--- src/rtl/m_uart_arb_if.sv ---
// Requester-side and UART-transmitter-side signals of the m_uart_arb byte arbiter.
// master = requesters plus UART model, slave = the arbiter.
interface m_uart_arb_if #(
   parameter int NREQ = 4
);
   logic [NREQ-1:0]   w_req_valid;
   logic [8*NREQ-1:0] w_req_data;
   logic [NREQ-1:0]   w_req_last;
   logic [NREQ-1:0]   r_req_ack;
   logic              r_uart_we;
   logic [7:0]        r_uart_data;
   logic              w_uart_ready;
   logic [1:0]        r_grant;
   logic              r_locked;
   logic              r_busy;

   modport master (
      output w_req_valid, w_req_data, w_req_last, w_uart_ready,
      input  r_req_ack, r_uart_we, r_uart_data, r_grant, r_locked, r_busy
   );

   modport slave (
      input  w_req_valid, w_req_data, w_req_last, w_uart_ready,
      output r_req_ack, r_uart_we, r_uart_data, r_grant, r_locked, r_busy
   );
endinterface

--- src/rtl/m_uart_arb.sv ---
// Round-robin, message-locking arbiter feeding bytes from four requesters into one UART transmitter.
// Optional lock watchdog compiled in by defining UART_ARB_TIMEOUT_EN.
module m_uart_arb #(
   parameter int NREQ        = 4,
   parameter int TIMEOUT_CYC = 1000000
) (
   input  logic         w_clk,
   input  logic         w_rst_n,
   m_uart_arb_if.slave  bus
);
   typedef enum logic [1:0] {IDLE, ISSUE, WAIT_LOW, WAIT_HIGH} state_t;

   state_t     state_reg, state_next;
   logic [7:0] uart_data_reg;
   logic [1:0] grant_reg;
   logic       locked_reg;
   logic [7:0] req_byte [NREQ];
   logic       decide;
   logic       sel_found;
   logic [1:0] sel_idx;
   logic [1:0] cand;
   logic       wdog_hit;

   for (genvar gi = 0; gi < NREQ; gi++) begin : g_req
      assign req_byte[gi]      = bus.w_req_data[8*gi +: 8];
      assign bus.r_req_ack[gi] = (state_reg == ISSUE) && (grant_reg == 2'(gi));
   end

   // Descending scan so the nearest requester after the last grant wins; the
   // last grantee itself (k = NREQ) has the lowest priority.
   always_comb begin
      sel_found = 1'b0;
      sel_idx   = grant_reg;
      cand      = grant_reg;
      if (locked_reg) begin
         sel_found = bus.w_req_valid[grant_reg];
      end else begin
         for (int k = NREQ; k >= 1; k--) begin
            cand = grant_reg + 2'(k);
            if (bus.w_req_valid[cand]) begin
               sel_found = 1'b1;
               sel_idx   = cand;
            end
         end
      end
   end

   always_comb begin
      state_next = state_reg;
      decide     = 1'b0;
      case (state_reg)
         IDLE: begin
            if (bus.w_uart_ready && sel_found) begin
               decide     = 1'b1;
               state_next = ISSUE;
            end
         end
         ISSUE:     state_next = WAIT_LOW;
         WAIT_LOW:  if (!bus.w_uart_ready) state_next = WAIT_HIGH;
         WAIT_HIGH: if (bus.w_uart_ready) state_next = IDLE;
         default:   state_next = IDLE;
      endcase
   end

   always_ff @(posedge w_clk or negedge w_rst_n) begin
      if (!w_rst_n) begin
         state_reg     <= IDLE;
         uart_data_reg <= 8'h00;
         grant_reg     <= 2'd3;
         locked_reg    <= 1'b0;
      end else begin
         state_reg <= state_next;
         if (decide) begin
            uart_data_reg <= req_byte[sel_idx];
            grant_reg     <= sel_idx;
            locked_reg    <= ~bus.w_req_last[sel_idx];
         end else if (wdog_hit) begin
            locked_reg <= 1'b0;
         end
      end
   end

`ifdef UART_ARB_TIMEOUT_EN
   localparam int TW = (TIMEOUT_CYC > 2) ? $clog2(TIMEOUT_CYC) : 1;

   logic [TW-1:0] wdog_reg;
   logic          holder_gone;

   // Only idle time spent waiting on an absent lock holder counts toward release.
   assign holder_gone = (state_reg == IDLE) && locked_reg && !bus.w_req_valid[grant_reg];
   assign wdog_hit    = holder_gone && (wdog_reg == TW'(TIMEOUT_CYC - 1));

   always_ff @(posedge w_clk or negedge w_rst_n) begin
      if (!w_rst_n) begin
         wdog_reg <= '0;
      end else if ((state_reg == ISSUE) || !locked_reg || wdog_hit) begin
         wdog_reg <= '0;
      end else if (holder_gone) begin
         wdog_reg <= wdog_reg + 1'b1;
      end
   end
`else
   assign wdog_hit = 1'b0;
`endif

   assign bus.r_uart_we   = (state_reg == ISSUE);
   assign bus.r_uart_data = uart_data_reg;
   assign bus.r_grant     = grant_reg;
   assign bus.r_locked    = locked_reg;
   assign bus.r_busy      = (state_reg != IDLE);
endmodule

--- src/flat_wrapper.sv ---
// flat-port wrapper written by rule: the top's interface ports become plain ports
module m_uart_arb_flat 
#(
   parameter int NREQ        = 4,
   parameter int TIMEOUT_CYC = 1000000
)
  (w_clk, w_rst_n, bus_w_req_valid, bus_w_req_data, bus_w_req_last, bus_w_uart_ready, bus_r_req_ack, bus_r_uart_we, bus_r_uart_data, bus_r_grant, bus_r_locked, bus_r_busy);
  m_uart_arb_if #(.NREQ(NREQ)) bus_i ();
  input  logic w_clk;
  input  logic w_rst_n;
  input wire logic [$bits(bus_i.w_req_valid)-1:0] bus_w_req_valid;
  input wire logic [$bits(bus_i.w_req_data)-1:0] bus_w_req_data;
  input wire logic [$bits(bus_i.w_req_last)-1:0] bus_w_req_last;
  input wire logic [$bits(bus_i.w_uart_ready)-1:0] bus_w_uart_ready;
  output wire logic [$bits(bus_i.r_req_ack)-1:0] bus_r_req_ack;
  output wire logic [$bits(bus_i.r_uart_we)-1:0] bus_r_uart_we;
  output wire logic [$bits(bus_i.r_uart_data)-1:0] bus_r_uart_data;
  output wire logic [$bits(bus_i.r_grant)-1:0] bus_r_grant;
  output wire logic [$bits(bus_i.r_locked)-1:0] bus_r_locked;
  output wire logic [$bits(bus_i.r_busy)-1:0] bus_r_busy;
  assign bus_i.w_req_valid = bus_w_req_valid;
  assign bus_i.w_req_data = bus_w_req_data;
  assign bus_i.w_req_last = bus_w_req_last;
  assign bus_i.w_uart_ready = bus_w_uart_ready;
  assign bus_r_req_ack = bus_i.r_req_ack;
  assign bus_r_uart_we = bus_i.r_uart_we;
  assign bus_r_uart_data = bus_i.r_uart_data;
  assign bus_r_grant = bus_i.r_grant;
  assign bus_r_locked = bus_i.r_locked;
  assign bus_r_busy = bus_i.r_busy;
  m_uart_arb #(.NREQ(NREQ), .TIMEOUT_CYC(TIMEOUT_CYC)) u_core (.w_clk(w_clk), .w_rst_n(w_rst_n), .bus(bus_i));
endmodule
--- config.mk ---
export PLATFORM = ihp-sg13g2
export DESIGN_NAME = m_uart_arb_flat
export DESIGN_NICKNAME = d
export VERILOG_FILES = /design/src/rtl/m_uart_arb_if.sv /design/src/rtl/m_uart_arb.sv /design/src/flat_wrapper.sv
export SDC_FILE = /design/constraint.sdc
export NUM_CORES = 1
export LEC_CHECK = 0
export BUFFER_PORTS_ARGS = -buffer_cell sg13g2_buf_2
export CELL_PAD_IN_SITES_DETAIL_PLACEMENT = 0
export CELL_PAD_IN_SITES_GLOBAL_PLACEMENT = 1
export CORE_MARGIN = 22
export CORE_UTILIZATION = 38
export DETAILED_ROUTE_END_ITERATION = 10
export GPL_TIMING_DRIVEN = 0
export PLACE_DENSITY = 0.95
export SLEW_MARGIN = 20
export SYNTH_ARGS = -nofsm -noshare
export SYNTH_HDL_FRONTEND = slang
export SYNTH_SLANG_ARGS = --single-unit
--- constraint.sdc ---
create_clock -name w_clk -period 3.2 [get_ports w_clk]
set_input_delay 0.48 -clock w_clk [delete_from_list [all_inputs] [get_ports w_clk]]
set_output_delay 0.48 -clock w_clk [all_outputs]
set_load 0.1 [all_outputs]
--- ihp-sg13g2_excerpts/config.mk ---
# Excerpt of ihp-sg13g2/config.mk
# The design's config.mk overrides what is set with ?=.
export DONT_USE_CELLS += \
sg13g2_lgcp_1 \
sg13g2_sighold \
sg13g2_slgcp_1 \
sg13g2_dfrbp_2
export MIN_ROUTING_LAYER    ?= Metal2
export MAX_ROUTING_LAYER    ?= Metal5
--- ihp-sg13g2_excerpts/tech.lef ---
# Excerpt of ihp-sg13g2/lef/sg13g2_tech.lef
LAYER Metal2
  TYPE ROUTING ;
  DIRECTION VERTICAL ;
  PITCH 0.48 ;
  WIDTH 0.20 ;
END Metal2
LAYER Metal3
  TYPE ROUTING ;
  DIRECTION HORIZONTAL ;
  PITCH 0.42 ;
  WIDTH 0.20 ;
END Metal3
LAYER Metal4
  TYPE ROUTING ;
  DIRECTION VERTICAL ;
  PITCH 0.48 ;
  WIDTH 0.20 ;
END Metal4
LAYER Metal5
  TYPE ROUTING ;
  DIRECTION HORIZONTAL ;
  PITCH 0.42 ;
  WIDTH 0.20 ;
END Metal5
# Excerpt of ihp-sg13g2/lef/sg13g2_stdcell.lef
SITE CoreSite
  CLASS CORE ;
  SIZE 0.48 BY 3.78 ;
END CoreSite
--- ihp-sg13g2_excerpts/setRC.tcl ---
# Excerpt of ihp-sg13g2/setRC.tcl
# Resistance in kohm and capacitance in pF, per um of wire. Final timing uses extracted values instead.
set_layer_rc -layer Metal2 -resistance 2.53519E-03 -capacitance 1.69121E-04
set_layer_rc -layer Metal3 -resistance 1.54329E-03 -capacitance 1.82832E-04
set_layer_rc -layer Metal4 -resistance 6.31424E-04 -capacitance 1.66454E-04
set_layer_rc -layer Metal5 -resistance 6.84051E-04 -capacitance 8.57431E-05
set_wire_rc -signal -resistance 2.07259E-03 -capacitance 1.73072E-04
set_wire_rc -clock -resistance 2.48603E-03 -capacitance 1.44812E-04
--- ihp-sg13g2_excerpts/cells.lib ---
/* An excerpt, not the whole library; the values are those that the flow read. It holds, for a
   selection of cell families, the type with the most total area after synthesis (run 1). Some cells
   of the worst setup path after layout (run 1) are included. Delay tables are given for some arcs
   of that path, cut to the rows and columns near its slews and loads. Of an arc's conditions, only
   those that set its delay on the path are kept. Everything else is left out. */
/* ihp-sg13g2/lib/sg13g2_stdcell_typ_1p20V_25C.lib */
library (sg13g2_stdcell_typ_1p20V_25C) {
  delay_model : table_lookup;
  capacitive_load_unit (1,pf);
  leakage_power_unit : "1pW";
  time_unit : "1ns";
  voltage_unit : "1V";
  input_threshold_pct_fall : 50;
  input_threshold_pct_rise : 50;
  nom_temperature : 25;
  nom_voltage : 1.2;
  output_threshold_pct_fall : 50;
  output_threshold_pct_rise : 50;
  slew_lower_threshold_pct_fall : 20;
  slew_lower_threshold_pct_rise : 20;
  slew_upper_threshold_pct_fall : 80;
  slew_upper_threshold_pct_rise : 80;
  operating_conditions (sg13g2_stdcell_typ_1p20V_25C) {
    process : 1;
    temperature : 25;
    voltage : 1.2;
  }
  lu_table_template (TIMING_DELAY_7x7ds1) {
    variable_1 : input_net_transition;
    variable_2 : total_output_net_capacitance;
  }
  cell (sg13g2_a221oi_1) {
    area : 14.5152;
    pin (Y) {
      direction : "output";
      function : "!((A1*A2)+(B1*B2)+C1)";
      timing () {
        related_pin : "A1";
        timing_sense : negative_unate;
        timing_type : combinational;
        when : "(A2 * !B1 * !B2 * !C1)";
        cell_fall (TIMING_DELAY_7x7ds1) {
          index_1 ("0.174, 0.3294");
          index_2 ("0.001, 0.0234");
          values ( \
            "0.111719, 0.232021", \
            "0.147314, 0.294523" \
          );
        }
      }
    }
    pin (A1) {
      direction : "input";
      capacitance : 0.00296655;
    }
    pin (A2) {
      direction : "input";
      capacitance : 0.00300247;
    }
    pin (B1) {
      direction : "input";
      capacitance : 0.00292453;
    }
    pin (B2) {
      direction : "input";
      capacitance : 0.00302059;
    }
    pin (C1) {
      direction : "input";
      capacitance : 0.0028559;
    }
  }
  cell (sg13g2_buf_1) {
    area : 7.2576;
    pin (X) {
      direction : "output";
      function : "A";
      timing () {
        related_pin : "A";
        timing_sense : positive_unate;
        timing_type : combinational;
        cell_rise (TIMING_DELAY_7x7ds1) {
          index_1 ("0.0186, 0.0966");
          index_2 ("0.0234, 0.039, 0.0648, 0.108");
          values ( \
            "0.115315, 0.158891, 0.230819, 0.350969", \
            "0.149228, 0.192875, 0.26469, 0.385024" \
          );
        }
      }
    }
    pin (A) {
      direction : "input";
      capacitance : 0.00226339;
    }
  }
  cell (sg13g2_buf_16) {
    area : 45.36;
    cell_leakage_power : 1385.39;
    pin (X) {
      direction : "output";
      function : "A";
    }
    pin (A) {
      direction : "input";
      capacitance : 0.0170499;
    }
  }
  cell (sg13g2_dfrbpq_1) {
    area : 48.9888;
    cell_leakage_power : 510.516;
    pin (Q) {
      direction : "output";
      function : "IQ";
      timing () {
        related_pin : "CLK";
        timing_sense : non_unate;
        timing_type : rising_edge;
        cell_rise (TIMING_DELAY_7x7ds1) {
          index_1 ("0.0186, 0.0966");
          index_2 ("0.001, 0.0234");
          values ( \
            "0.156312, 0.221556", \
            "0.193883, 0.259702" \
          );
        }
      }
    }
    pin (CLK) {
      direction : "input";
      capacitance : 0.00276968;
    }
    pin (D) {
      direction : "input";
      capacitance : 0.00141962;
    }
    pin (RESET_B) {
      direction : "input";
      capacitance : 0.00508666;
    }
    ff (IQ,IQN) {
      clear : "RESET_B'";
      clocked_on : "CLK";
      next_state : "D";
    }
  }
  cell (sg13g2_inv_1) {
    area : 5.4432;
    cell_leakage_power : 63.0032;
    pin (Y) {
      direction : "output";
      function : "!(A)";
    }
    pin (A) {
      direction : "input";
      capacitance : 0.00286745;
    }
  }
  cell (sg13g2_inv_2) {
    area : 7.2576;
    pin (Y) {
      direction : "output";
      function : "!(A)";
      timing () {
        related_pin : "A";
        timing_sense : negative_unate;
        timing_type : combinational;
        cell_rise (TIMING_DELAY_7x7ds1) {
          index_1 ("0.0186, 0.0966");
          index_2 ("0.001, 0.0468");
          values ( \
            "0.0178818, 0.0843021", \
            "0.0336635, 0.126716" \
          );
        }
      }
    }
    pin (A) {
      direction : "input";
      capacitance : 0.00567488;
    }
  }
  cell (sg13g2_mux4_1) {
    area : 38.1024;
    cell_leakage_power : 464.975;
    pin (X) {
      direction : "output";
      function : "(A0*(!S0*!S1))+(A1*(S0*!S1))+(A2*(!S0*S1))+(A3*(S0*S1))";
      timing () {
        related_pin : "S0";
        timing_sense : negative_unate;
        timing_type : combinational;
        when : "(A2 * !A3 * S1)";
        cell_fall (TIMING_DELAY_7x7ds1) {
          index_1 ("0.174, 0.3294, 0.6408");
          index_2 ("0.001, 0.0234");
          values ( \
            "0.259685, 0.3404", \
            "0.296848, 0.377372", \
            "0.352369, 0.433161" \
          );
        }
      }
    }
    pin (A0) {
      direction : "input";
      capacitance : 0.0027824;
    }
    pin (A1) {
      direction : "input";
      capacitance : 0.00275974;
    }
    pin (A2) {
      direction : "input";
      capacitance : 0.00278105;
    }
    pin (A3) {
      direction : "input";
      capacitance : 0.00284281;
    }
    pin (S0) {
      direction : "input";
      capacitance : 0.00824878;
    }
    pin (S1) {
      direction : "input";
      capacitance : 0.00501805;
    }
  }
}
**The excerpt's cells in the synthesized netlist (run 1)**

Instances and area:

| cell | count | area of all instances (µm²) |
|---|---|---|
| dfrbpq_1 | 13 | 636.9 |
| mux4_1 | 10 | 381.0 |
| inv_1 | 9 | 49.0 |
| buf_16 | 1 | 45.4 |
| a221oi_1 | 2 | 29.0 |
| inv_2 | 2 | 14.5 |
| types not in the excerpt (17) | 43 | 526.2 |
| all cells | 80 | 1,681.9 |

**Slew, load and delay along the final worst setup path (run 1)**

With extracted wires. A load is pins plus wire; the timer also models wire resistance, so a delay can differ from the table's value at that load.

- Path kind: reg2reg
- Clock arrival at the launching flip-flop: 0.1722 ns

Arc by arc:

| cell | arc | edge in and out | input wire delay (ns) | input slew (ns) | fanout | load capacitance (pF) | cell delay (ns) |
|---|---|---|---|---|---|---|---|
| dfrbpq_1 | CLK -> Q | rise -> rise | 0.0000 | 0.0757 | 1 | 0.0177 | 0.2328 |
| buf_16 | A -> X | rise -> rise | 0.0001 | 0.0797 | 3 | 0.0168 | 0.0886 |
| buf_1 | A -> X | rise -> rise | 0.0002 | 0.0211 | 8 | 0.0435 | 0.1722 |
| a221oi_1 | A1 -> Y | rise -> fall | 0.0005 | 0.1819 | 1 | 0.0068 | 0.1449 |
| mux2_1 | A0 -> X | fall -> fall | 0.0001 | 0.1118 | 1 | 0.0096 | 0.1627 |
| inv_2 | A -> Y | fall -> rise | 0.0001 | 0.0541 | 3 | 0.0271 | 0.0696 |
| buf_1 | A -> X | rise -> rise | 0.0002 | 0.0665 | 8 | 0.0866 | 0.3115 |
| mux4_1 | S0 -> X | rise -> fall | 0.0004 | 0.3547 | 1 | 0.0072 | 0.3238 |
| mux2_1 | A1 -> X | fall -> fall | 0.0001 | 0.0557 | 1 | 0.0038 | 0.1213 |

- Data arrival time: 1.8012 ns
- Data required time: 3.2631 ns
- Setup slack: 1.4618 ns

==> results.md, run 1 <==
* Status: finished clean
* Fill cell count at 231
* Share of the clock period used by the worst path at 54.32%
* Clock sink count at 13
* CTS H-tree depth at 1
* Critical path data required time at 3.26 ns
* Cts bufs inserted at 3
* Multi-input gate area at 901.8 sq um
* Number of cells upsized or downsized after cts at 0
* Number of remaining DRC errors at 0
* Number of iterations in the first detailed-routing pass at 4
* Count of port buffers added during placement at 59
* Cell class contributing the biggest share of worst-path delay: buffers and inverters
* Final setup vio count at 0
* Skew final at 0.003438 ns
* Post-synth cell types at 23
* Worst Slack Setup Final at 1.462 ns
* Max FFs per register at 8
* Final Hold Viols at 0
* GRT Resource Usage Total at 4.788%
* Share of Yosys cell area claimed by the top area cell type at 37.86%
* Startpoint of the worst hold path: u_core.bus.r_uart_data[1]
* Switching share of power at 43.75%
* Count of nets left with antenna violations after detail routing at 0
* Reg-to-Reg End: u_core.bus.r_uart_data[2]
* HPWL Detailed at 3857 microns
* Synthesized netlist cell count at 80
* Max Clk Rate at 0.5753 GHz
* Min Clock Period, post-route at 1.738 ns
* Layout area overhead at 36.35%
* Final cell utilization of the core at 53.88%
* Total number of nets in the final design at 193
* Top cells by area, synth: dfrbpq_1 38%, mux4_1 23%, mux2_1 13%
* Number of top-level pins at 60
* WHS Endpoint: u_core.bus.r_uart_data[1]
* CTS root buffer: buf_2
* Well Taps at 0
* Leakage Power at 139.3 nW
* Diode insertion count for antenna repair at 0
* Max-slew violations at 0
* Starting density of the core at 39.51%
* Endpoint type of the worst setup path: flop
* Number of global-route vias before repair at 843
* Part of the total power dissipated in the clock network at 4.3%
* Synthesis warning total at 1
* Sequential fraction of design power at 29.7%
* Post-Route Setup TNS at 0 ns
* Cell area after synthesis at 1682 sq um
* WL/cell at 29.32 microns
* Post-synthesis cell type with the largest combined area: dfrbpq_1
* CTS Hold Buffers Added at 0
* Clock-pin slew on the worst setup and hold paths at 0.08 ns
* Pwr Total at 1.220 mW
* Cell breakdown of the critical path: buf_16 -> buf_1 -> a221oi_1 -> mux2_1 -> inv_2 -> buf_1 -> mux4_1 -> mux2_1
* RSZ-0062 raised after global routing: no
* Global-route congestion overflow total at 0
* Type of element launching the critical path: flop
* Pin count of the biggest net entering global routing at 9
* Vert. Die Dim at 110.5 microns
* Worst-path maximum fanout at 8
* Final weighted congestion of routability-driven global placement at 0.5316
* Fraction of layout instances using a drive strength above 1 at 46.98%
* Clock tree buffer depth at 2
* Sequential standard cell area at 636.9 sq um
* Number of max-fanout violations in the final report at 0
* Int Power at 0.6862 mW
* Wire length of the first global-routing pass at 6213 microns
* Areal power density over the cells at 532.0 nW/um^2
* Die Footprint at 12220 sq um
* Cells on Worst Hold Path at 1
* Total wire length at 4368 microns
* Path type of the worst setup path: reg -> reg
* Post-CTS repair timing setup buffer count at 0
* CTS tree: built
* Arrival time at the worst endpoint at 1.80 ns
* Post-Synthesis Net Count at 123
* Slew of the pin with the lowest slew margin at 0.3547 ns
* Post-Place Cells at 145
* Kind of path behind the tightest hold check: reg -> reg
* Number of max-cap violations at 0
* CP max stage delay at 0.32 ns
* Fraction of the yosys area taken by sequential cells at 37.86%
* Site Rows at 17
* Flops & latches, synth at 13
* Number of cells on the worst reg-to-reg path at 8
* Core area at 4257 sq um
* Worst VDD drop at 2.263 mV
* Synth Area per Inst at 21.02 sq um
* Die span in x at 110.5 microns
* Iteration-0 DRC count of the detailed router at 55
* Final cell count without fillers at 149
* Combinational Power Share at 65.9%
* Number of vias in the routed layout at 836
* Worst setup slack before clock tree synthesis at 1.371 ns
* Critical-path top delay cell: mux4_1
* Register-to-register setup slack at 1.46 ns
* Detailed-route vias per instance at 5.611
* Buffering stage count on the worst path with inverters included at 4
* Worst rel slew slack at 85.85%
* Number of antenna violations at the first check in global routing at 0
* Switching power at 0.5337 mW
* Clock insertion delay at the later pin of the skew report at 0.17 ns
* Reg-to-reg startpoint: u_core.bus.r_grant[0]
kinds of logic after synthesis:
family | after synthesis | synth area share [%]
mux | 22 | 35.60
simple gates | 20 | 11.11
buf+inv | 15 | 8.522
flops | 13 | 37.86
compound gates | 8 | 5.178
xor+xnor | 2 | 1.726
cell usage after synthesis (all sizes together):
cell / number
inv: 12
a21o: 1
nand4: 1
nand2b: 5
buf: 3
o21ai: 2
nand3: 2
xnor2: 2
nor3: 5
mux2: 12
a221oi: 2
a21oi: 3
nor2b: 3
mux4: 10
dfrbpq: 13
nand2: 1
nor2: 3
power groups by stage:
stage                     Clock, mW  Combinational (mW)  Sequential, mW
after detailed placement          0               0.809           0.370
after global placement            0               0.782           0.367
final                        0.0530               0.804           0.363
after floorplan                   0               0.476           0.551
after CTS                    0.0536               0.810           0.365
after global routing         0.0572               0.836           0.370
stage by stage:
stage	hold WS, ns	cell area (sq um)
after CTS	0.3310	2293
after detailed placement	0.3106	2261
final	0.3292	2293
after global routing	0.3364	2293
after floorplan	0.3100	1682
after global placement	0.3086	2217
final cells by class:
class	instances	area share, %
buffer	3	3.006
clock buffer	3	1.187
clock inverter	1	0.2373
inverter	12	3.244
multi-input combinational	52	39.32
sequential	13	27.77
timing repair buffer	65	25.24
placed cells by master, fill, tap and decap left out:
cell type,instances
a21oi_1,3
nand2_1,1
buf_16,1
nor3_2,1
o21ai_1,2
dfrbpq_1,13
nor2b_1,3
buf_4,1
mux4_1,10
inv_2,2
nand3_1,2
nand2b_1,5
a21o_1,1
nand4_1,1
nor2_2,1
xnor2_1,2
buf_2,63
inv_1,10
mux2_1,12
inv_4,1
nor3_1,4
nor2_1,2
buf_1,6
a221oi_1,2
per-layer routing:
layer | track usage (%) | wire, microns | vias up | part of all wire (%)
Metal1 | - | - | 451 | -
Metal5 | 0 | 0 | - | 0
Metal4 | 0 | 200 | 0 | 4.6
Metal2 | 15.78 | 2918 | 363 | 67
Metal3 | 4.867 | 1250 | 22 | 29
how the worst max path moves through the flow:
| stage | slack, ns | cells past startpoint | startpoint | end |
|---|---|---|---|---|
| after CTS | 1.45 | 8 | u_core.bus.r_grant[0] | u_core.bus.r_uart_data[2] |
| after floorplan | 1.32 | 2 | u_core.bus.r_grant[1] | bus_r_req_ack[0] |
| after global routing | 1.38 | 10 | u_core.bus.r_grant[0] | u_core.bus.r_uart_data[2] |
| after detailed placement | 1.37 | 8 | bus_w_req_valid[3] | u_core.bus.r_uart_data[2] |
| final | 1.46 | 8 | u_core.bus.r_grant[0] | u_core.bus.r_uart_data[2] |
| after global placement | 1.65 | 8 | bus_w_req_valid[1] | u_core.bus.r_uart_data[4] |
(Power assumes the default switching activity.)
==> inputs of run 2 (changes only) <==
--- a/config.mk
+++ b/config.mk
@@ -9,10 +9,10 @@
 export CELL_PAD_IN_SITES_DETAIL_PLACEMENT = 0
 export CELL_PAD_IN_SITES_GLOBAL_PLACEMENT = 1
 export CORE_MARGIN = 22
-export CORE_UTILIZATION = 38
+export CORE_UTILIZATION = 32
 export DETAILED_ROUTE_END_ITERATION = 10
 export GPL_TIMING_DRIVEN = 0
-export PLACE_DENSITY = 0.95
+export PLACE_DENSITY = 0.87
 export SLEW_MARGIN = 20
 export SYNTH_ARGS = -nofsm -noshare
 export SYNTH_HDL_FRONTEND = slang
==> constraint.sdc (replaced) <==
create_clock -name w_clk -period 1.5 [get_ports w_clk]
set_input_delay 0.225 -clock w_clk [delete_from_list [all_inputs] [get_ports w_clk]]
set_output_delay 0.225 -clock w_clk [all_outputs]
set_load 0.1 [all_outputs]
==> results.md, run 2 (synthesis results as in run 1) <==
* Status: finished clean
* Worst VDD drop at 10.37 mV (+360%)
* Combinational Power Share at 65.4% (-0.5 points)
* Leakage Power at 190.1 nW (+36%)
* Detailed-route vias per instance at 5.656 (+0.80%)
* Area after DPL at 2261 sq um (unchanged)
* Count of nets left with antenna violations after detail routing at 0 (unchanged)
* Part of the total power dissipated in the clock network at 5.6% (+1.3 points)
* Metal2 routed wirelength after detailed routing at 2936 microns (+0.62%)
* Final cell utilization of the core at 45.54% (-8.3 points)
* RSZ-0062 raised after global routing: no
* Starting density of the core at 32.53% (-7.0 points)
* Vert. Die Dim at 116.5 microns (+5.4%)
* Clock insertion delay at the later pin of the skew report at 0.17 ns (about the same)
* Final weighted congestion of routability-driven global placement at 0.5465 (+2.8%)
* CTS root buffer: buf_4
* Total wire length at 4610 microns (+5.5%)
* Die Footprint at 13570 sq um (+11%)
* Min Clock Period, post-route at 1.407 ns (-0.3309 ns)
* Commonest cells after routing, fill and taps aside: 60 x buf_2, 12 x mux2_1, 12 x dfrbpq_1, 10 x inv_1, 10 x mux4_1
* Routed Metal4 length at 42 microns (-79%)
* Arrival time at the worst endpoint at 1.47 ns (-0.33 ns)
* Count of port buffers added during placement at 59 (unchanged)
* Number of antenna violations at the first check in global routing at 0 (unchanged)
* Switching share of power at 42.84% (-0.90 points)
* Clock-pin slew on the worst setup and hold paths at 0.05 ns (-0.03 ns)
* Number of vias in the routed layout at 854 (+2.2%)
* Sequential fraction of design power at 29.0% (-0.7 points)
* Fraction of layout instances using a drive strength above 1 at 49.67% (+2.7 points)
* Skew final at 0.0008683 ns (-0.002570 ns)
* Wire length of the first global-routing pass at 6588 microns (+6.0%)
* WL/cell at 30.53 microns (+4.1%)
* Total number of nets in the final design at 195 (+1.0%)
* Number of iterations in the first detailed-routing pass at 4 (unchanged)
* Number of top-level pins at 60 (unchanged)
* Share of the clock period used by the worst path at 93.82% (+40 points)
* CTS H-tree depth at 1 (unchanged)
* Global-route congestion overflow total at 0 (unchanged)
* Cts bufs inserted at 3 (unchanged)
* Number of max-cap violations at 0 (unchanged)
* Critical path data required time at 1.56 ns (-1.70 ns)
* Path type of the worst setup path: reg -> reg
* Areal power density over the cells at 1147 nW/um^2 (+120%)
* Clock sink count at 13 (unchanged)
* Pin count of the biggest net entering global routing at 9 (unchanged)
* Number of remaining DRC errors at 0 (unchanged)
* GRT Resource Usage Total at 4.414% (-0.37 points)
* Number of max-fanout violations in the final report at 0 (unchanged)
* Number of global-route vias before repair at 896 (+6.3%)
* Register-to-register setup slack at 0.09 ns (-1.37 ns)
* Max Clk Rate at 0.7106 GHz (+24%)
* Iteration-0 DRC count of the detailed router at 57 (+3.6%)
* Final setup vio count at 0 (unchanged)
* Most common library cell in the layout ignoring fill and taps: buf_2
* Final design area excluding fillers at 2355 sq um (+2.7%)
* Endpoint type of the worst setup path: flop
* Wire length on Metal3 at 1630 microns (+30%)
* Well Taps at 0 (unchanged)
* Fill cell count at 325 (+41%)
* Diode insertion count for antenna repair at 0 (unchanged)
* CTS Hold Buffers Added at 0 (unchanged)
* Max-slew violations at 0 (unchanged)
* Layout area overhead at 40.02%
* Clock tree buffer depth at 2 (unchanged)
* Worst-path maximum fanout at 8 (unchanged)
* Die span in x at 116.5 microns (+5.4%)
* Slew of the pin with the lowest slew margin at 0.2388 ns (-0.1159 ns)
* Worst rel slew slack at 90.48% (+4.6 points)
* Switching power at 1.157 mW (+120%)
* Final Hold Viols at 0 (unchanged)
* Site Rows at 19 (+2)
* Type of element launching the critical path: flop
* Kind of path behind the tightest hold check: in -> reg
* Core area at 5171 sq um (+21%)
* Int Power at 1.544 mW (+120%)
* CTS tree: built
* Worst-case hold slack at 0.2582 ns (-0.07103 ns)
* HPWL Detailed at 4040 microns (+4.7%)
* Max FFs per register at 8 (unchanged)
-- run 2: what timing repair did --
action                     CTS  global route
setup buffers                2             0
setup endpoints to repair    9             9
pin swaps                    1             1
gates resized for setup      6             3
hold endpoints to repair     0             0
-- run 2: final timing paths --
kind | from | endpoint | cells past startpoint
max in group asynchronous | w_rst_n | u_core.bus.r_uart_data[7] | 2
min in group asynchronous | w_rst_n | u_core.bus.r_uart_data[5] | 2
worst min-delay path | bus_w_uart_ready | u_core.bus.r_grant[0] | 3
worst max register to register | u_core.bus.r_grant[0] | u_core.bus.r_uart_data[6] | 10
worst min register to register | u_core.bus.r_uart_data[0] | u_core.bus.r_uart_data[0] | 1
worst max-delay path | u_core.bus.r_grant[0] | u_core.bus.r_uart_data[6] | 10
-- run 2: layout make-up --
| cell class | count | area [sq um] | share of cell area (%) |
|---|---|---|---|
| sequential | 13 | 638.7 | 27.12 |
| multi-input combinational | 52 | 901.8 | 38.29 |
| timing repair buffer | 67 | 622.3 | 26.43 |
| inverter | 12 | 74.39 | 3.159 |
| clock buffer | 3 | 43.55 | 1.849 |
| buffer | 3 | 68.95 | 2.928 |
| clock inverter | 1 | 5.443 | 0.2311 |
-- run 2: critical path, cell delays in order, from the launching register on --
cell and delay (ns):
dfrbpq_2 0.21, buf_16 0.07, buf_4 0.10, nor2_2 0.04, a221oi_1 0.16, nand2_1 0.10, xnor2_1 0.10, buf_4 0.12
buf_4 0.12, mux4_1 0.15, mux2_1 0.12
-- run 2: metrics by stage --
stage,setup slack (ns),std cells,setup TNS (ns),total power [mW]
floorplan,-0.1250,80,-0.3273,2.191
global placement,0.1993,139,0,2.454
detailed placement,-0.2203,145,-1.784,2.527
CTS,0.01793,151,0,2.710
global route,0.01900,151,0,2.811
finish,0.09272,151,0,2.701
-- run 2: power by group through the flow --
stage	Clock, mW	Combinational (mW)	Sequential (mW)
after global routing	0.164	1.85	0.800
after floorplan	0	1.02	1.18
after CTS	0.153	1.77	0.784
after detailed placement	0	1.74	0.791
final	0.151	1.77	0.783
after global placement	0	1.67	0.783
-- run 2: metal layers --
metal	GRT usage [%]	vias to the layer above	share of wire, %
Metal1	-	456	-
Metal3	5.629	12	35
Metal2	13.04	386	64
Metal4	0	0	0.91
Metal5	0	-	0
==> inputs of run 3 (changes only) <==
--- a/config.mk
+++ b/config.mk
@@ -5,14 +5,15 @@
 export SDC_FILE = /design/constraint.sdc
 export NUM_CORES = 1
 export LEC_CHECK = 0
+export ABC_AREA = 1
 export BUFFER_PORTS_ARGS = -buffer_cell sg13g2_buf_2
 export CELL_PAD_IN_SITES_DETAIL_PLACEMENT = 0
 export CELL_PAD_IN_SITES_GLOBAL_PLACEMENT = 1
 export CORE_MARGIN = 22
-export CORE_UTILIZATION = 32
+export CORE_UTILIZATION = 31
 export DETAILED_ROUTE_END_ITERATION = 10
 export GPL_TIMING_DRIVEN = 0
-export PLACE_DENSITY = 0.87
+export PLACE_DENSITY = 0.86
 export SLEW_MARGIN = 20
 export SYNTH_ARGS = -nofsm -noshare
 export SYNTH_HDL_FRONTEND = slang
==> results.md, run 3 <==
* Share of the clock period used by the worst path at 94.56% (+0.75 points)
* Area after DPL at 2722 sq um (+20%)
* Iteration-0 DRC count of the detailed router at 49 (-14%)
* Post-Synthesis Net Count at 215 (+75%)
* Final design area excluding fillers at 2959 sq um (+26%)
* Number of remaining DRC errors at 0 (unchanged)
* Most common library cell in the layout ignoring fill and taps: buf_2
* CTS tree: built
* Number of antenna violations at the first check in global routing at 0 (unchanged)
* Path type of the worst setup path: reg -> reg
* Well Taps at 0 (unchanged)
* Critical-path top delay cell: dfrbpq_1
* Sequential fraction of design power at 25.2% (-3.8 points)
* Synthesized netlist cell count at 172 (+110%)
* Worst VDD drop at 12.47 mV (+20%)
* Post-Place Cells at 241 (+66%)
* Max FFs per register at 8 (unchanged)
* Post-Route Setup TNS at 0 ns (unchanged)
* Cell breakdown of the critical path: buf_8 -> buf_2 -> xor2_1 -> nor2_2 -> nor2_2 -> nand2_2 -> nand2_2 -> nand2_2 -> nand2_1 -> buf_2 -> buf_8 -> nand2b_1 -> nand3_1 -> nor2b_1
* Share of Yosys cell area claimed by the top area cell type at 30.63% (-7.2 points)
* Post-synth cell types at 21 (-8.7%)
* CTS H-tree depth at 1 (unchanged)
* Synthesis warning total at 1 (unchanged)
* Fraction of layout instances using a drive strength above 1 at 43.14% (-6.5 points)
* Pwr Total at 3.032 mW (+12%)
* Cts bufs inserted at 3 (unchanged)
* Worst setup slack before clock tree synthesis at -0.4598 ns (-0.2395 ns)
* Cell area after synthesis at 2079 sq um (+24%)
* Int Power at 1.532 mW (-0.78%)
* Core area at 6477 sq um (+25%)
* Number of iterations in the first detailed-routing pass at 4 (unchanged)
* Switching share of power at 49.48% (+6.6 points)
* Cell type with the highest occurrence count on the critical path: nand2_2
* Endpoint type of the worst setup path: flop
* Clock-pin slew on the worst setup and hold paths at 0.05 ns (about the same)
* Worst rel slew slack at 89.76% (-0.72 points)
* Most frequently used cell type in the post-synthesis netlist: nand3_1
* CTS Hold Buffers Added at 0 (unchanged)
* Multi-input gate area at 1266 sq um (+40%)
* Min Clock Period, post-route at 1.418 ns (+0.01118 ns)
* Most frequently used flop master after synthesis: dfrbpq_1
* Combinational Power Share at 70.0% (+4.6 points)
* Total wire length at 5832 microns (+27%)
* HPWL Detailed at 4814 microns (+19%)
* Final cell count without fillers at 255 (+69%)
* Layout area overhead at 42.32%
* Die span in x at 125.9 microns (+8.1%)
* CTS root buffer: buf_4
* Wire length of the first global-routing pass at 8791 microns (+33%)
* Number of global-route vias before repair at 1384 (+54%)
* Post-synthesis cell type with the largest combined area: dfrbpq_1
* GRT Resource Usage Total at 4.996% (+0.58 points)
* Final weighted congestion of routability-driven global placement at 0.5430 (-0.64%)
* Skew final at 0.003799 ns (+0.002930 ns)
* Site Rows at 21 (+2)
* Buffering stage count on the worst path with inverters included at 4 (unchanged)
* Critical path data required time at 1.56 ns (about the same)
* Count of nets left with antenna violations after detail routing at 0 (unchanged)
* Kind of path behind the tightest hold check: in -> reg
* Clock tree buffer depth at 2 (unchanged)
* WL/cell at 22.87 microns (-25%)
* Flops & latches, synth at 13 (unchanged)
* Status: finished clean
* Wire length on Metal3 at 2782 microns (+71%)
* Diode insertion count for antenna repair at 0 (unchanged)
* Commonest cells after routing, fill and taps aside: 64 x buf_2, 39 x nand3_1, 34 x nand2_1, 18 x nand2b_1, 17 x inv_1
* Routed Metal4 length at 36 microns (-14%)
* Metal2 routed wirelength after detailed routing at 3013 microns (+2.6%)
* Global-route congestion overflow total at 0 (unchanged)
* Number of max-fanout violations in the final report at 0 (unchanged)
* Clock insertion delay at the later pin of the skew report at 0.17 ns (about the same)
* Final Hold Viols at 0 (unchanged)
* Die Footprint at 15850 sq um (+17%)
* Vert. Die Dim at 125.9 microns (+8.1%)
* Detailed-route vias per instance at 4.980 (-12%)
* Fill cell count at 438 (+35%)
* Number of vias in the routed layout at 1270 (+49%)
* Areal power density over the cells at 1025 nW/um^2 (-11%)
* Starting density of the core at 32.10% (-0.43 points)
* Number of top-level pins at 60 (unchanged)
* Total number of nets in the final design at 299 (+53%)
* Worst-path maximum fanout at 8 (unchanged)
* Max Clk Rate at 0.7050 GHz (-0.79%)
* Switching power at 1.500 mW (+30%)
* Register-to-register setup slack at 0.08 ns (about the same)
* Arrival time at the worst endpoint at 1.48 ns (about the same)
* Clock sink count at 13 (unchanged)
* Number of max-cap violations at 0 (unchanged)
* Count of port buffers added during placement at 59 (unchanged)
* Type of element launching the critical path: flop
* Final cell utilization of the core at 45.69% (+0.14 points)
* Final setup vio count at 0 (unchanged)
* Part of the total power dissipated in the clock network at 4.9% (-0.7 points)
* Cell class contributing the biggest share of worst-path delay: simple AND/OR/NAND/NOR gates
* Top cells by area, synth: dfrbpq_1 31%, nand3_1 17%, nand2_1 13%
* Fraction of the yosys area taken by sequential cells at 30.63% (-7.2 points)
* Synth Area per Inst at 12.09 sq um (-43%)
* Max-slew violations at 0 (unchanged)
* Leakage Power at 232.1 nW (+22%)
* Worst Slack Setup Final at 0.08154 ns (-0.01118 ns)
* Sequential standard cell area at 638.7 sq um (unchanged)
* CP max stage delay at 0.19 ns (-0.02 ns)
* Pin count of the biggest net entering global routing at 9 (unchanged)
* Slew of the pin with the lowest slew margin at 0.2568 ns (+0.01801 ns)
* Worst-case hold slack at 0.2008 ns (-0.05738 ns)
* Synth cell count leaders: 39 x nand3_1, 38 x nand2_1, 18 x inv_1, 18 x nand2b_1, 13 x dfrbpq_1
run 3: cell count changes in the layout (fill, tap and decap cells not counted), moves of 4 or more:
cell / change
nand2b_1: +13
buf_2: +4
nor2_2: +4
nand2_1: +33
nand2b_2: +9
inv_1: +7
nand3_1: +37
nand2_2: +8
buf_8: +8
nor3_1: -4
mux2_1: -12
buf_1: +7
mux4_1: -10
run 3: area by class of cell:
class,count,share of cell area [%]
Buffer,7,4.047
Clock buffer,3,1.471
Clock inverter,1,0.1839
Inverter,19,3.801
Multi-Input combinational cell,133,42.80
Sequential cell,13,21.58
Timing Repair Buffer,79,26.12
run 3: timing repair:
item	4_1_cts	5_1_grt
endpoints found under the hold margin	0	0
setup endpoints to repair	12	12
pin swaps	2	2
gates resized for setup	12	17
setup buffers	4	6
run 3: power by group through the flow:
stage / registers, mW / clock network [mW] / logic, mW
floorplan: 1.16 / 0 / 1.05
global placement: 0.766 / 0 / 1.82
detailed placement: 0.774 / 0 / 1.87
CTS: 0.766 / 0.153 / 1.98
global route: 0.774 / 0.166 / 2.28
finish: 0.763 / 0.148 / 2.12
run 3: kinds of logic after synthesis:
group | count (synthesis) | share of synthesized area [%]
simple gates | 124 | 53.32
flops | 13 | 30.63
xor+xnor | 2 | 1.396
compound gates | 7 | 3.752
buf+inv | 26 | 10.91
run 3: final timing paths:
kind / start / to / cells past startpoint
min in group asynchronous: w_rst_n / u_core.bus.r_uart_data[6] / 2
worst max register to register: u_core.bus.r_grant[1] / u_core.bus.r_locked / 14
worst max-delay path: u_core.bus.r_grant[1] / u_core.bus.r_locked / 14
worst min register to register: u_core.bus.r_uart_data[2] / u_core.bus.r_uart_data[2] / 2
max in group asynchronous: w_rst_n / u_core.bus.r_uart_data[0] / 2
worst min-delay path: bus_w_uart_ready / u_core.state_reg[0] / 2
run 3: routing by layer:
metal,up-vias,share of wire [%],GRT usage (%)
Metal1,728,-,-
Metal2,534,52,11.72
Metal3,8,48,8.624
Metal4,0,0.62,0
Metal5,-,0,0
